**config.mk**
```make
export PLATFORM = ihp-sg13g2
export DESIGN_NAME = can_bit_stuffer_tx
export DESIGN_NICKNAME = d
export VERILOG_FILES = /design/src/rtl/can_bit_pkg.sv /design/src/rtl/can_bit_stuffer_tx.sv
export SDC_FILE = /design/constraint.sdc
export NUM_CORES = 1
export LEC_CHECK = 0
export ABC_CLOCK_PERIOD_IN_PS = 2100
export BUFFER_PORTS_ARGS = -buffer_cell sg13g2_buf_1
export CAP_MARGIN = 15
export CORE_AREA = 20 20 83 86
export DETAILED_ROUTE_END_ITERATION = 10
export DIE_AREA = 0 0 103 106
export SYNTH_ARGS = -nofsm -noshare
export SYNTH_HDL_FRONTEND = slang
export SYNTH_SLANG_ARGS = --single-unit
```
**constraint.sdc**
```tcl
create_clock -name clk -period 2.1 [get_ports clk]
set_input_delay 0.63 -clock clk [delete_from_list [all_inputs] [get_ports clk]]
set_output_delay 0.63 -clock clk [all_outputs]
set_load 0.01 [all_outputs]
```
**src/rtl/can_bit_pkg.sv**
```systemverilog
// Shared types and constants for the CAN transmit bit stuffer.
// Latency: n/a (types and constants only).
// Backpressure: n/a.
package can_bit_pkg;

    typedef enum logic [1:0] {
        PASS,
        COUNT,
        INSERT
    } stuff_tx_state_t;

    localparam logic DOMINANT              = 1'b0;
    localparam logic RECESSIVE             = 1'b1;
    localparam int   CAN_STUFF_LEN_DEFAULT = 5;

endpackage : can_bit_pkg

```
**src/rtl/can_bit_stuffer_tx.sv**
```systemverilog
// Transmit-side CAN bit stuffer: inserts a complement bit after STUFF_LEN equal bits in the stuff area.
// Latency: TX updates on the clk edge where TP is sampled high (1 clk after TP is presented).
// Backpressure: TX_READY drops on the TP that emits a stuff bit; missing data at TP forces recessive and pulses UNDERRUN.
//
// Ports:
//   clk, reset_n        clock, asynchronous active-low reset
//   TP                  transmit-point strobe, one pulse per CAN bit time
//   F_STF               0 = stuffing active, 1 = no stuffing (sampled at TP only)
//   TX_DATA/TX_VALID    unstuffed bit from the frame builder
//   TX_READY            combinational; transfer = TP & TX_VALID & TX_READY
//   TX                  bus bit, 1 = recessive
//   STUFF_BIT           high while TX carries an inserted stuff bit
//   UNDERRUN            one-clk pulse when TP finds no valid bit
//   RX, BIT_ERR         only with CAN_STUFF_READBACK_EN defined: bus readback compare
module can_bit_stuffer_tx
    import can_bit_pkg::*;
#(
    parameter int STUFF_LEN = CAN_STUFF_LEN_DEFAULT
) (
    input  logic clk,
    input  logic reset_n,
    input  logic TP,
    input  logic F_STF,
    input  logic TX_DATA,
    input  logic TX_VALID,
    output logic TX_READY,
    output logic TX,
    output logic STUFF_BIT,
    output logic UNDERRUN
`ifdef CAN_STUFF_READBACK_EN
    ,
    input  logic RX,
    output logic BIT_ERR
`endif
);

    localparam int CNT_W = $clog2(STUFF_LEN + 1);
    localparam logic [CNT_W-1:0] CNT_ONE  = CNT_W'(1);
    localparam logic [CNT_W-1:0] CNT_STUF = CNT_W'(STUFF_LEN);

    stuff_tx_state_t  state_q, state_d;
    logic [CNT_W-1:0] cnt_q, cnt_d;
    logic             last_q, last_d;
    logic             tx_q, tx_d;
    logic             stuff_q, stuff_d;
    logic             und_q, und_d;

    // Bit driven on a non-stuff TP: missing data is replaced by recessive.
    logic             send_bit;
    logic [CNT_W-1:0] run_len;

    assign send_bit = TX_VALID ? TX_DATA : RECESSIVE;
    // A change of level restarts the run; the sent bit is always its first member.
    assign run_len  = (send_bit != last_q) ? CNT_ONE : cnt_q + CNT_ONE;

    assign TX_READY  = TP & (state_q != INSERT);
    assign TX        = tx_q;
    assign STUFF_BIT = stuff_q;
    assign UNDERRUN  = und_q;

    always_comb begin
        state_d = state_q;
        cnt_d   = cnt_q;
        last_d  = last_q;
        tx_d    = tx_q;
        stuff_d = stuff_q;
        und_d   = 1'b0;
        if (TP) begin
            unique case (state_q)
                INSERT: begin
                    // A pending stuff bit goes out even if the stuff area just closed.
                    tx_d    = ~last_q;
                    stuff_d = 1'b1;
                    last_d  = ~last_q;
                    cnt_d   = CNT_ONE;
                    state_d = F_STF ? PASS : COUNT;
                end
                PASS: begin
                    tx_d    = send_bit;
                    stuff_d = 1'b0;
                    und_d   = ~TX_VALID;
                    last_d  = send_bit;
                    if (!F_STF) begin
                        state_d = COUNT;
                        cnt_d   = CNT_ONE;
                    end else begin
                        cnt_d   = '0;
                    end
                end
                COUNT: begin
                    tx_d    = send_bit;
                    stuff_d = 1'b0;
                    und_d   = ~TX_VALID;
                    last_d  = send_bit;
                    if (run_len == CNT_STUF) begin
                        state_d = INSERT;
                        cnt_d   = run_len;
                    end else if (F_STF) begin
                        state_d = PASS;
                        cnt_d   = '0;
                    end else begin
                        cnt_d   = run_len;
                    end
                end
                default: begin
                    state_d = PASS;
                    cnt_d   = '0;
                end
            endcase
        end
    end

    always_ff @(posedge clk or negedge reset_n) begin
        if (!reset_n) begin
            state_q <= PASS;
            cnt_q   <= '0;
            last_q  <= RECESSIVE;
            tx_q    <= RECESSIVE;
            stuff_q <= 1'b0;
            und_q   <= 1'b0;
        end else begin
            state_q <= state_d;
            cnt_q   <= cnt_d;
            last_q  <= last_d;
            tx_q    <= tx_d;
            stuff_q <= stuff_d;
            und_q   <= und_d;
        end
    end

`ifdef CAN_STUFF_READBACK_EN
    // RX at a TP reflects the bit driven since the previous TP (still in tx_q).
    // A recessive stuff bit overwritten by a dominant bus is not an error, and the
    // reset-value bit before the first TP was never really driven.
    logic seen_q;
    logic bit_err_q;

    always_ff @(posedge clk or negedge reset_n) begin
        if (!reset_n) begin
            seen_q    <= 1'b0;
            bit_err_q <= 1'b0;
        end else begin
            bit_err_q <= TP & seen_q & (RX != tx_q) & ~(stuff_q & tx_q & ~RX);
            if (TP) begin
                seen_q <= 1'b1;
            end
        end
    end

    assign BIT_ERR = bit_err_q;
`endif

endmodule : can_bit_stuffer_tx

```
**ihp-sg13g2_excerpts/config.mk**
```make
# Some lines of ihp-sg13g2/config.mk
# A value set with ?= is a default, which the design's own settings replace.
export DONT_USE_CELLS += \
sg13g2_lgcp_1 \
sg13g2_sighold \
sg13g2_slgcp_1 \
sg13g2_dfrbp_2
export MIN_ROUTING_LAYER    ?= Metal2
export MAX_ROUTING_LAYER    ?= Metal5
```
**ihp-sg13g2_excerpts/tech.lef**
```lef
# Some lines of ihp-sg13g2/lef/sg13g2_tech.lef
LAYER Metal2
  TYPE ROUTING ;
  DIRECTION VERTICAL ;
  PITCH 0.48 ;
  WIDTH 0.20 ;
END Metal2
LAYER Metal3
  TYPE ROUTING ;
  DIRECTION HORIZONTAL ;
  PITCH 0.42 ;
  WIDTH 0.20 ;
END Metal3
LAYER Metal4
  TYPE ROUTING ;
  DIRECTION VERTICAL ;
  PITCH 0.48 ;
  WIDTH 0.20 ;
END Metal4
LAYER Metal5
  TYPE ROUTING ;
  DIRECTION HORIZONTAL ;
  PITCH 0.42 ;
  WIDTH 0.20 ;
END Metal5
# Some lines of ihp-sg13g2/lef/sg13g2_stdcell.lef
SITE CoreSite
  CLASS CORE ;
  SIZE 0.48 BY 3.78 ;
END CoreSite
```
**ihp-sg13g2_excerpts/setRC.tcl**
```tcl
# Some lines of ihp-sg13g2/setRC.tcl
# Resistance in kohm and capacitance in pF, per um of wire. Final timing uses extracted values instead.
set_layer_rc -layer Metal2 -resistance 2.53519E-03 -capacitance 1.69121E-04
set_layer_rc -layer Metal3 -resistance 1.54329E-03 -capacitance 1.82832E-04
set_layer_rc -layer Metal4 -resistance 6.31424E-04 -capacitance 1.66454E-04
set_layer_rc -layer Metal5 -resistance 6.84051E-04 -capacitance 8.57431E-05
set_wire_rc -signal -resistance 2.07259E-03 -capacitance 1.73072E-04
set_wire_rc -clock -resistance 2.48603E-03 -capacitance 1.44812E-04
```
**ihp-sg13g2_excerpts/cells.lib**
```liberty
/* An excerpt, not the whole library; the values are those that the flow read. It holds, for a
   selection of cell families, the type with the most instances after synthesis of the first run.
   Some cells of the worst setup path after synthesis of the first run are included. Some of that
   path's arcs have their delay table, in full. Everything else is left out. */
/* ihp-sg13g2/lib/sg13g2_stdcell_typ_1p20V_25C.lib */
library (sg13g2_stdcell_typ_1p20V_25C) {
  delay_model : table_lookup;
  capacitive_load_unit (1,pf);
  leakage_power_unit : "1pW";
  time_unit : "1ns";
  voltage_unit : "1V";
  nom_temperature : 25;
  nom_voltage : 1.2;
  operating_conditions (sg13g2_stdcell_typ_1p20V_25C) {
    process : 1;
    temperature : 25;
    voltage : 1.2;
  }
  lu_table_template (TIMING_DELAY_7x7ds1) {
    variable_1 : input_net_transition;
    variable_2 : total_output_net_capacitance;
  }
  cell (sg13g2_and2_1) {
    area : 9.072;
    pin (X) {
      direction : "output";
      function : "(A*B)";
      timing () {
        related_pin : "A";
        timing_sense : positive_unate;
        timing_type : combinational;
        cell_rise (TIMING_DELAY_7x7ds1) {
          index_1 ("0.0186, 0.0966, 0.174, 0.3294, 0.6408, 1.263, 2.5074");
          index_2 ("0.001, 0.0234, 0.039, 0.0648, 0.108, 0.18, 0.3");
          values ( \
            "0.0662975, 0.135082, 0.178785, 0.250414, 0.370133, 0.569514, 0.901405", \
            "0.0984872, 0.168245, 0.211872, 0.283658, 0.403311, 0.603293, 0.934841", \
            "0.119611, 0.190195, 0.234048, 0.305842, 0.425474, 0.624939, 0.957404", \
            "0.149466, 0.222967, 0.266575, 0.337999, 0.457728, 0.657588, 0.989787", \
            "0.189275, 0.270038, 0.31354, 0.384691, 0.503639, 0.703789, 1.03538", \
            "0.24278, 0.336912, 0.380839, 0.4522, 0.570777, 0.769751, 1.10164", \
            "0.314294, 0.430414, 0.478318, 0.550556, 0.670703, 0.870141, 1.2022" \
          );
        }
      }
    }
    pin (A) {
      direction : "input";
      capacitance : 0.00254256;
      rise_capacitance : 0.00254437;
      fall_capacitance : 0.00254074;
    }
    pin (B) {
      direction : "input";
      capacitance : 0.00253612;
      rise_capacitance : 0.0025895;
      fall_capacitance : 0.00248274;
    }
  }
  cell (sg13g2_buf_8) {
    area : 23.5872;
    pin (X) {
      direction : "output";
      function : "A";
      timing () {
        related_pin : "A";
        timing_sense : positive_unate;
        timing_type : combinational;
        cell_rise (TIMING_DELAY_7x7ds1) {
          index_1 ("0.0186, 0.0966, 0.174, 0.3294, 0.6408, 1.263, 2.5074");
          index_2 ("0.001, 0.1872, 0.312, 0.5184, 0.864, 1.44, 2.4");
          values ( \
            "0.0558704, 0.128711, 0.172578, 0.244419, 0.365035, 0.565099, 0.898737", \
            "0.0936785, 0.167695, 0.211413, 0.283443, 0.403843, 0.604508, 0.938082", \
            "0.118276, 0.194256, 0.23788, 0.309986, 0.430223, 0.630608, 0.964049", \
            "0.153844, 0.234287, 0.277558, 0.348997, 0.468887, 0.668695, 1.00243", \
            "0.202884, 0.292883, 0.335451, 0.406911, 0.526009, 0.725633, 1.05896", \
            "0.269509, 0.377137, 0.419155, 0.489546, 0.608051, 0.806617, 1.13888", \
            "0.359444, 0.487487, 0.536873, 0.606497, 0.725066, 0.923544, 1.25452" \
          );
        }
      }
    }
    pin (A) {
      direction : "input";
      capacitance : 0.00856578;
      rise_capacitance : 0.00870885;
      fall_capacitance : 0.00842272;
    }
  }
  cell (sg13g2_dfrbpq_1) {
    area : 48.9888;
    cell_leakage_power : 510.516;
    pin (Q) {
      direction : "output";
      function : "IQ";
    }
    pin (CLK) {
      direction : "input";
      capacitance : 0.00276968;
      rise_capacitance : 0.00296935;
      fall_capacitance : 0.00253673;
    }
    pin (D) {
      direction : "input";
      capacitance : 0.00141962;
      rise_capacitance : 0.00140953;
      fall_capacitance : 0.00142972;
    }
    pin (RESET_B) {
      direction : "input";
      capacitance : 0.00508666;
      rise_capacitance : 0.00509659;
      fall_capacitance : 0.00507838;
    }
    ff (IQ,IQN) {
      clear : "RESET_B'";
      clocked_on : "CLK";
      next_state : "D";
    }
  }
  cell (sg13g2_inv_1) {
    area : 5.4432;
    cell_leakage_power : 63.0032;
    pin (Y) {
      direction : "output";
      function : "!(A)";
    }
    pin (A) {
      direction : "input";
      capacitance : 0.00286745;
      rise_capacitance : 0.0029192;
      fall_capacitance : 0.00281571;
    }
  }
  cell (sg13g2_o21ai_1) {
    area : 9.072;
    cell_leakage_power : 126.64;
    pin (Y) {
      direction : "output";
      function : "!((A1+A2)*B1)";
    }
    pin (A1) {
      direction : "input";
      capacitance : 0.00337155;
      rise_capacitance : 0.00346418;
      fall_capacitance : 0.00327892;
    }
    pin (A2) {
      direction : "input";
      capacitance : 0.0033406;
      rise_capacitance : 0.00352754;
      fall_capacitance : 0.00315366;
    }
    pin (B1) {
      direction : "input";
      capacitance : 0.00320963;
      rise_capacitance : 0.00329962;
      fall_capacitance : 0.00311964;
    }
  }
}
```
Word level (Yosys, flattened, before mapping)
Cells that the tools add are included.
- logic and storage cells: 36
- register bits after elaboration: 8
- input port bits: 6
- eq/ne operators: 7
- multiplexer cells: 15
- reduce and logical (&&, ||, !) cells: 5
- $add $sub $neg: 1
- bitwise operators: 3
- operator list (cell ; count):
    two-way mux 3 bit ; 3
    one-hot mux 3 bit (3 select lines) ; 1
    two-way mux 2 bit ; 3
    one-hot mux 2 bit (3 select lines) ; 1
    two-way mux 1 bit ; 5
    inequality test 2 bit, second input constant ; 2
    one-hot mux 1 bit (2 select lines) ; 2
    adder 3 x 1 -> 3 bit, second input constant ; 1
    == test 3 bit, second input constant ; 1
    inequality test 3 bit, second input constant ; 1
    AND reduction 3 bit ; 1
    == test 2 x 1 -> 1 bit, second input constant ; 1
    == test 2 bit, second input constant ; 1
    logical NOT 2 bit ; 1
    inverter 1 bit ; 2
    AND reduction 2 bit ; 1
    nonzero test 2 bit ; 1
    OR reduction 2 bit ; 1
    AND 1 bit ; 1
    inequality test 1 bit ; 1

Longest topological paths before layout
Gate-level depths: netlist of the first run.
- depth in word-level cells: 6
- depth in mapped cells: 5

Worst setup path after synthesis of the first run
No wires, ideal clock.
- path kind: input port to output port
- start point: input TP
- end point: output TX_READY
- path slack: 0.685 ns
- path buffers: 1
- stages on the path: 2
- arrival: 0.785 ns
- cells stage by stage: buf_8 -> and2_1
- word-level cells in the longest chain between the ends: 1
- ends and longest elaborated chain (item ; line ; RTL):
    start, declared ; can_bit_stuffer_tx.sv:22 ; input logic TP,
    AND 1 bit ; can_bit_stuffer_tx.sv:56 ; assign TX_READY = TP & (state_q != INSERT);
    end, declared ; can_bit_stuffer_tx.sv:26 ; output logic TX_READY,
No other way between the ends.

Final worst setup path of the first run
Ends and elaborated chain as after synthesis.

The excerpt's cells in the synthesized netlist of the first run
- cells by type (cell ; count ; area (um2)):
    dfrbpq_1 ; 8 ; 391.9
    inv_1 ; 6 ; 32.7
    o21ai_1 ; 5 ; 45.4
    buf_8 ; 1 ; 23.6
    and2_1 ; 1 ; 9.1
    types not in the excerpt (15) ; 31 ; 310.2
    total ; 52 ; 812.8

Slew, load and delay along the worst setup path after synthesis of the first run
No wires, ideal clock.
- path kind: input port to output port
- input arrival: 0.6300 ns
- arc by arc (cell ; arc ; edge in and out ; input slew (ns) ; load capacitance (pF) ; arc delay (ns) ; arrival at the output (ns)):
    buf_8 ; A to X ; rise to rise ; 0.0000 ; 0.0283 ; 0.0575 ; 0.6875
    and2_1 ; A to X ; rise to rise ; 0.0267 ; 0.0100 ; 0.0973 ; 0.7848
- arrival: 0.7848 ns
- required time: 1.4700 ns
- path slack: 0.6852 ns

==> flow_summary.yaml, run 1 <==
outcome:
  status: "finished, final reports clean"
critical_path:
  rr_startpoint: "state_q[0]"
  ff2ff_setup_slack_ps: 1180
  crit_path_end_kind: "output pin"
  cp-start-kind: "input port"
  required_ps: 1470
  crit_fanout: 6
  crit_chain: "buf_1 -> and2_1 -> buf_1"
  reg2reg_to: "cnt_q[1]"
  critical_path.top_delay_family: "buffers and inverters"
  max_stage_delay_ps: 110
  path_buf_inv: 2
  worstRegToRegCells: 4
  critical_path_class: "input port to output pin"
  crit_path_top_delay_cell: "buf_1"
  cp.arrival_ps: 940
  cp.depth: 3
  cp_common_cell: "buf_1"
grt:
  antenna_found_initial: 0
  grt_usage_pct: 2.06
  grt_pass1_wl_mm: 2.41
  gr-total-overflow: 0
  grt_pass1_vias: 427
  grt_max_degree: 9
power_and_ir_drop:
  ir_drop_v: 0.00164
  power_density_nw_per_um2: 373
  total_power_uw: 331
  leakage_uw: 0.182
clocking:
  numCtsBuffers: 3
  cts.reportedPaths.clkPinSlew_ps: 40
  hold_buffers: 0
  postCtsSetupRepairBufs: 0
  cts.sinks: 8
  root_buffer: "buf_2"
  cts_buffer_depth: 2
  clk_latency_ps: 150
  htreeDepth: 1
  cts_tree: "built"
  ctsResizeCount: 0
route:
  avgRoutedWirePerCell_um: 21.7
  drt_wl_total_mm: 1.39
  vias: 380
  drcViolationCount: 0
  vias_per_cell: 5.94
  wl_metal3_um: 613
  drt_pass1_iterations: 4
  ant_nets: 0
  drt_iter0_markers: 61
  metal4_length_um: 11
  wl_metal2_um: 763
synth:
  yosysUniqueCellTypes: 20
  synth-compound-area-share_pct: 12.9
  syn_inst: 52
  synth_nets: 58
  yosysSeqAreaShare_pct: 48.2
  muxShareOfSynthArea_pct: 2.23
  synth_xor_area_share_pct: 1.79
  avgSynthCellArea_um2: 15.6
  yosys_warnings: 1
  ys_ff_latch: 8
  syn_area_um2: 813
  yosys.area_share.simple_pct: 27.9
  synth_comb_area_leader: "simple AND/OR/NAND/NOR gates"
final_layout:
  drive_gt1_share_pct: 6.25
  nets: 72
  syn_to_final_growth_pct: 9.38
  antenna_cells: 0
  final_area_um2: 889
min_path:
  min_path_type: "flop to flop"
  min-delay-start: "STUFF_BIT"
  hold_depth: 2
  hold_end: "STUFF_BIT"
floorplan:
  tap_cells: 0
  dieArea_um2: 10900
  rows: 16
  io_pins: 10
  coreArea_um2: 3770
  die_x_um: 103
  dieHeight_um: 106
  initial_core_util_pct: 21.5
sta:
  tightest_slew_ps: 292
  slew_headroom_pct: 88.3
  rsz0062_at_grt: "false"
  max_freq_mhz: 637
  hold_viol: 0
  period_share_pct: 74.8
  fin_setup_tns_ps: 0
  setup_viol: 0
  worst_clock_skew_ps: 0.685
  finalMaxSlewViolations: 0
  drv_fanout: 0
  final.min_clock_period_ps: 1570
placed_design:
  placed_cell_area_um2: 862
  gp_congestion: 0.472
  post-dp-hpwl_mm: 1.11
  port_buffers: 9
run:
  cap_violations: 0
## synth_stat cells
| library cell | instances | share of area, % |
|---|---|---|
| nand4_1 | 2 | 2.7 |
| or2_1 | 1 | 1.1 |
| buf_8 | 1 | 2.9 |
| nand3_1 | 4 | 4.5 |
| inv_1 | 6 | 4.0 |
| a21o_1 | 3 | 4.7 |
| o21ai_1 | 5 | 5.6 |
| nor2_1 | 3 | 2.7 |
| nor3_1 | 1 | 1.1 |
| nor2b_2 | 1 | 1.6 |
| and3_1 | 1 | 1.6 |
| mux2_1 | 1 | 2.2 |
| nor4_1 | 1 | 1.3 |
| xnor2_1 | 1 | 1.8 |
| nand2_1 | 4 | 3.6 |
| and2_1 | 1 | 1.1 |
| dfrbpq_1 | 8 | 48 |
| nand2b_1 | 3 | 3.3 |
| nor2b_1 | 3 | 3.3 |
| a22oi_1 | 2 | 2.7 |
## power by group
| part | switching, uW | total (uW) | internal (uW) |
|---|---|---|---|
| Clock | 29.0 | 57.3 | 28.1 |
| Combinational | 23.0 | 42.0 | 19.0 |
| Sequential | 9.36 | 232 | 223 |
## through the flow
step                      hold WS [ps]  util [%]  setup WS [ps]  instances
after floorplan                    325         -            685         52
after global placement             312      22.8            540         61
after detailed placement           320      22.8            525         61
after CTS                          333      23.6            523         64
after global routing               358      23.6            494         64
final                              334      23.6            529         64
## worst register-to-register path: stages (launching register included)
cell and delay, ps:
dfrbpq_1 240, inv_1 70, nor3_1 260, nand4_1 170, nand3_1 70
## sequential cells by signal, indices dropped and copies added, names as in the netlist
signal     cells
STUFF_BIT      1
UNDERRUN       1
state_q        2
cnt_q          3
TX             1
## final cells by class
class	instances	area [um^2]
clock buffers	3	27.2
fillers	272	2880
inverters	6	32.7
multi-input cells	37	365
flip-flops and latches	8	392
repair buffers	10	72.6
## logic make-up after synthesis
logic type                after synthesis
AOI/OAI and AO/OA                      10
xor gates and xnor gates                1
buffers and inverters                   7
DFF                                     8
muxes                                   1
and+or+nand+nor                        25
## metal layers
layer	vias up	GRT usage (%)	part of all wire [%]
Metal3	2	3.59	44
Metal5	-	0	0
Metal1	209	-	-
Metal4	0	0	0.79
Metal2	169	4.83	55
## worst max-delay path by stage
stage,from,endpoint
after CTS,TP,TX_READY
after detailed placement,TP,TX_READY
after global placement,TP,TX_READY
after global routing,TP,TX_READY
final,TP,TX_READY
after floorplan,TP,TX_READY
## placed cells by master (no fill, tap or decap)
cell	synthesis	final
buf_1	0	10
dfrbpq_1	8	8
inv_1	6	6
o21ai_1	5	5
nand3_1	4	4
nand2_1	4	4
nand2b_1	3	3
nor2_1	3	3
nor2b_1	3	3
a21o_1	3	3
buf_2	0	3
a22oi_1	2	2
nand4_1	2	2
and2_1	1	1
nor2b_2	1	1
or2_1	1	1
nor3_1	1	1
xnor2_1	1	1
and3_1	1	1
nor4_1	1	1
mux2_1	1	1
Note: power is estimated with default switching activity, not from simulation.
==> inputs of run 2 (changes only) <==
Settings changed: ABC_CLOCK_PERIOD_IN_PS 2100 to 1500.
Clock period 2.1 ns to 1.5 ns, I/O delays scaled along.
==> flow_summary.yaml, run 2 (synthesis gave the netlist of run 1 again) <==
clocking:
  cts_tree: "built"
  ctsResizeCount: 0
  clk_latency_ps: 160
  cts.sinks: 8
  root_buffer: "buf_2"
  htreeDepth: 1
  postCtsSetupRepairBufs: 0
  cts_buffer_depth: 2
  cts.reportedPaths.clkPinSlew_ps: 50
  hold_buffers: 0
  numCtsBuffers: 3
final_layout:
  stdcell_count: 64
  final-seq-area_um2: 392
  nets: 72
  largest_register_ffs: 3
  largest_registers: "cnt_q (3), state_q (2)"
  layout_commonest_cell: "buf_1"
  mostFrequentLayoutCells: "buf_1, dfrbpq_1, inv_1, o21ai_1"
  antenna_cells: 0
  drive_gt1_share_pct: 6.25
  multi_input_area_um2: 365
  syn_to_final_growth_pct: 9.38
  n_fill_cell: 275
  top_register: "cnt_q"
route:
  vias: 370
  drcViolationCount: 0
  drt_pass1_iterations: 3
  drt_wl_total_mm: 1.43
  ant_nets: 0
  drt_iter0_markers: 18
  avgRoutedWirePerCell_um: 22.4
  vias_per_cell: 5.78
critical_path:
  crit_path_end_kind: "output pin"
  cp_common_cell: "buf_1"
  critical_path.top_delay_family: "buffers and inverters"
  critical_path_class: "input port to output pin"
  ff2ff_setup_slack_ps: 570
  cp.arrival_ps: 740
  rr_startpoint: "state_q[0]"
  crit_fanout: 5
  path_buf_inv: 2
  crit_path_top_delay_cell: "buf_1"
  required_ps: 1050
  cp-start-kind: "input port"
  crit_chain: "buf_1 -> and2_1 -> buf_1"
  reg2reg_to: "cnt_q[1]"
  max_stage_delay_ps: 100
  worstRegToRegCells: 4
sta:
  max_freq_mhz: 842
  hold_viol: 0
  worst_clock_skew_ps: 3.60
  period_share_pct: 79.2
  rsz0062_at_grt: "false"
  finalMaxSlewViolations: 0
  drv_fanout: 0
  final.min_clock_period_ps: 1190
  tightest_slew_ps: 287
  setup_viol: 0
  slew_headroom_pct: 88.5
  fin_setup_tns_ps: 0
floorplan:
  io_pins: 10
  dieHeight_um: 106
  coreArea_um2: 3770
  tap_cells: 0
  initial_core_util_pct: 21.5
  die_x_um: 103
  dieArea_um2: 10900
  rows: 16
placed_design:
  post-dp-hpwl_mm: 1.15
  gp_congestion: 0.472
  dp_cells: 61
  port_buffers: 9
power_and_ir_drop:
  leakage_uw: 0.180
  ir_drop_v: 0.00209
  power_density_nw_per_um2: 528
  pwr-share-clk_pct: 18.3
  switchingPower_uw: 92.0
  swShare_pct: 19.6
  intPower_uw: 378
  sequentialPowerShare_pct: 69.1
  comb_power_share_pct: 12.6
outcome:
  status: "finished, final reports clean"
min_path:
  min_path_type: "flop to flop"
  hold_depth: 2
  hold_end: "TX"
  min-delay-start: "TX"
grt:
  grt_usage_pct: 1.91
  antenna_found_initial: 0
  use_metal2_pct: 4.78
  grt_pass1_wl_mm: 2.10
  metal4_usage_pct: 0
  top_usage_layer: "Metal2"
  grt_max_degree: 9
  grt_pass1_vias: 343
  grt_use_metal3_pct: 3.09
  gr-total-overflow: 0
run:
  cap_violations: 0
==> run 2: per-layer routing <==
metal,share of wire (%),wire length [um]
Metal3,42,607
Metal2,56,799
Metal4,1.7,25
Metal5,0,0
==> run 2: power by group through the flow <==
| stage | Sequential (uW) | Combinational [uW] | Clock [uW] |
|---|---|---|---|
| global route | 326 | 64.9 | 94.3 |
| detailed placement | 329 | 59.7 | 0 |
| global placement | 328 | 57.8 | 0 |
| finish | 325 | 59.4 | 85.8 |
| CTS | 325 | 60.3 | 88.2 |
| floorplan | 326 | 41.8 | 0 |
==> run 2: through the flow <==
step / cell area, um^2 / hold WS [ps] / worst slack (ps) / power, uW / util (%)
after floorplan: 813 / 325 / 419 / 368 / -
after global placement: 862 / 321 / 283 / 385 / 22.8
after detailed placement: 862 / 329 / 246 / 388 / 22.8
after CTS: 889 / 342 / 300 / 473 / 23.6
after global routing: 889 / 358 / 265 / 485 / 23.6
final: 889 / 336 / 312 / 470 / 23.6
==> run 2: cell type report <==
class	count	area share, %
clock buffer	3	3.06
inverter	6	3.67
multi-input combinational	37	41.0
sequential	8	44.1
timing repair buffer	10	8.16
==> run 2: tightest hold or removal path: stages, from the launching register on <==
cell and delay [ps]:
dfrbpq_1 190, inv_1 60, a22oi_1 50
==> run 2: worst max path at each step <==
stage,start,endpoint,slack [ps],depth (start not counted)
6_report,TP,TX_READY,310,3
3_5_place_dp,TX_VALID,state_q[0],250,5
2_1_floorplan,TX_VALID,state_q[0],420,4
5_1_grt,TP,TX_READY,260,3
3_3_place_gp,TX_VALID,state_q[0],280,5
4_1_cts,TP,TX_READY,300,3
==> inputs of run 3 (changes only) <==
Settings changed: ABC_CLOCK_PERIOD_IN_PS 1500 to 1190.
Clock period 1.5 ns to 1.19 ns, I/O delays scaled along.
==> flow_summary.yaml, run 3 (synthesis gave the netlist of run 1 again) <==
outcome:
  status: "finished, final reports clean"
sta:
  tightest_slew_ps: 293
  rsz0062_at_grt: "false"
  worst_clock_skew_ps: 0.212
  max_freq_mhz: 943
  fin_setup_tns_ps: 0
  final.min_clock_period_ps: 1060
  setup_viol: 0
  drv_fanout: 0
  finalMaxSlewViolations: 0
  period_share_pct: 89.1
  whs_ps: 324
  layout_setup_ws_ps: 130
  hold_viol: 0
  slew_headroom_pct: 88.3
grt:
  antenna_found_initial: 0
  grt_usage_pct: 1.93
  grt_max_degree: 9
  grt_pass1_vias: 375
  grt_pass1_wl_mm: 2.15
  gr-total-overflow: 0
clocking:
  cts.sinks: 8
  ctsResizeCount: 0
  cts_tree: "built"
  cts_buffer_depth: 2
  hold_buffers: 0
  htreeDepth: 1
  postCtsSetupRepairBufs: 0
  numCtsBuffers: 3
  cts.reportedPaths.clkPinSlew_ps: 50
  clk_latency_ps: 150
  root_buffer: "buf_2"
route:
  drt_pass1_iterations: 4
  wl_metal3_um: 604
  maxUsedRoutingLayer: "Metal4"
  avgRoutedWirePerCell_um: 21.7
  drcViolationCount: 0
  drt_wl_total_mm: 1.41
  vias_per_cell: 5.82
  drt_iter0_markers: 15
  ant_nets: 0
  metal4_length_um: 15
  vias: 378
  wl_metal2_um: 792
run:
  cap_violations: 0
floorplan:
  dieHeight_um: 106
  tap_cells: 0
  initial_core_util_pct: 21.5
  die_x_um: 103
  rows: 16
  coreArea_um2: 3770
  io_pins: 10
  dieArea_um2: 10900
placed_design:
  port_buffers: 9
  gp_congestion: 0.472
  dp_worst_setup_slack_ps: 26.3
  placed_cell_area_um2: 871
  post-dp-hpwl_mm: 1.10
final_layout:
  largest_registers: "cnt_q (3), state_q (2)"
  mostFrequentLayoutCells: "buf_1, dfrbpq_1, inv_1, o21ai_1"
  layout_commonest_cell: "buf_1"
  syn_to_final_growth_pct: 10.5
  n_fill_cell: 277
  final_area_um2: 898
  largest_register_ffs: 3
  antenna_cells: 0
  drive_gt1_share_pct: 7.69
  top_register: "cnt_q"
  nets: 73
critical_path:
  crit_end: "TX_READY"
  startpoint: "TP"
  ff2ff_setup_slack_ps: 300
  crit_path_end_kind: "output pin"
  worstRegToRegCells: 4
  reg2reg_to: "cnt_q[1]"
  cp.arrival_ps: 700
  critical_path_class: "input port to output pin"
  crit_fanout: 8
  required_ps: 830
  cp-start-kind: "input port"
  rr_startpoint: "state_q[0]"
power_and_ir_drop:
  leakage_uw: 0.181
  ir_drop_v: 0.00183
  power_density_nw_per_um2: 661
min_path:
  min_path_type: "input port to flop"
[run 3: cell count changes in the layout (fill, tap and decap cells not counted)]
cell,change
buf_2,+1
[run 3: layout make-up]
cell class | instances | area (um^2) | share of cell area, %
Clock buffer | 3 | 27.2 | 3.03
Inverter | 6 | 32.7 | 3.64
Multi-Input combinational cell | 37 | 365 | 40.6
Sequential cell | 8 | 392 | 43.6
Timing Repair Buffer | 11 | 81.6 | 9.09
[run 3: worst min path at each step]
stage	cells past startpoint	end	from
after global routing	2	UNDERRUN	TX_VALID
after detailed placement	2	STUFF_BIT	STUFF_BIT
after global placement	2	STUFF_BIT	STUFF_BIT
after CTS	2	UNDERRUN	TX_VALID
final	2	UNDERRUN	TX_VALID
after floorplan	2	cnt_q[2]	cnt_q[2]
[run 3: where the power goes]
part | internal [uW] | switching, uW
logic | 34.3 | 40.8
clock network | 49.9 | 60.4
registers | 392 | 16.1
total | 477 | 117
[run 3: routing by layer]
metal   vias to the layer above  GRT usage, %
Metal1                      209             -
Metal2                      165          4.74
Metal3                        4          3.19
Metal4                        0             0
Metal5                        -             0
[run 3: through the flow]
| step | std cells | util [%] | power [uW] |
|---|---|---|---|
| floorplan | 52 | - | 464 |
| global placement | 62 | 23.1 | 488 |
| detailed placement | 62 | 23.1 | 490 |
| CTS | 65 | 23.8 | 599 |
| global route | 65 | 23.8 | 618 |
| finish | 65 | 23.8 | 594 |
[run 3: worst max-delay path, stage by stage]
cell and delay [ps]:
buf_1 140, and2_1 120, buf_1 90
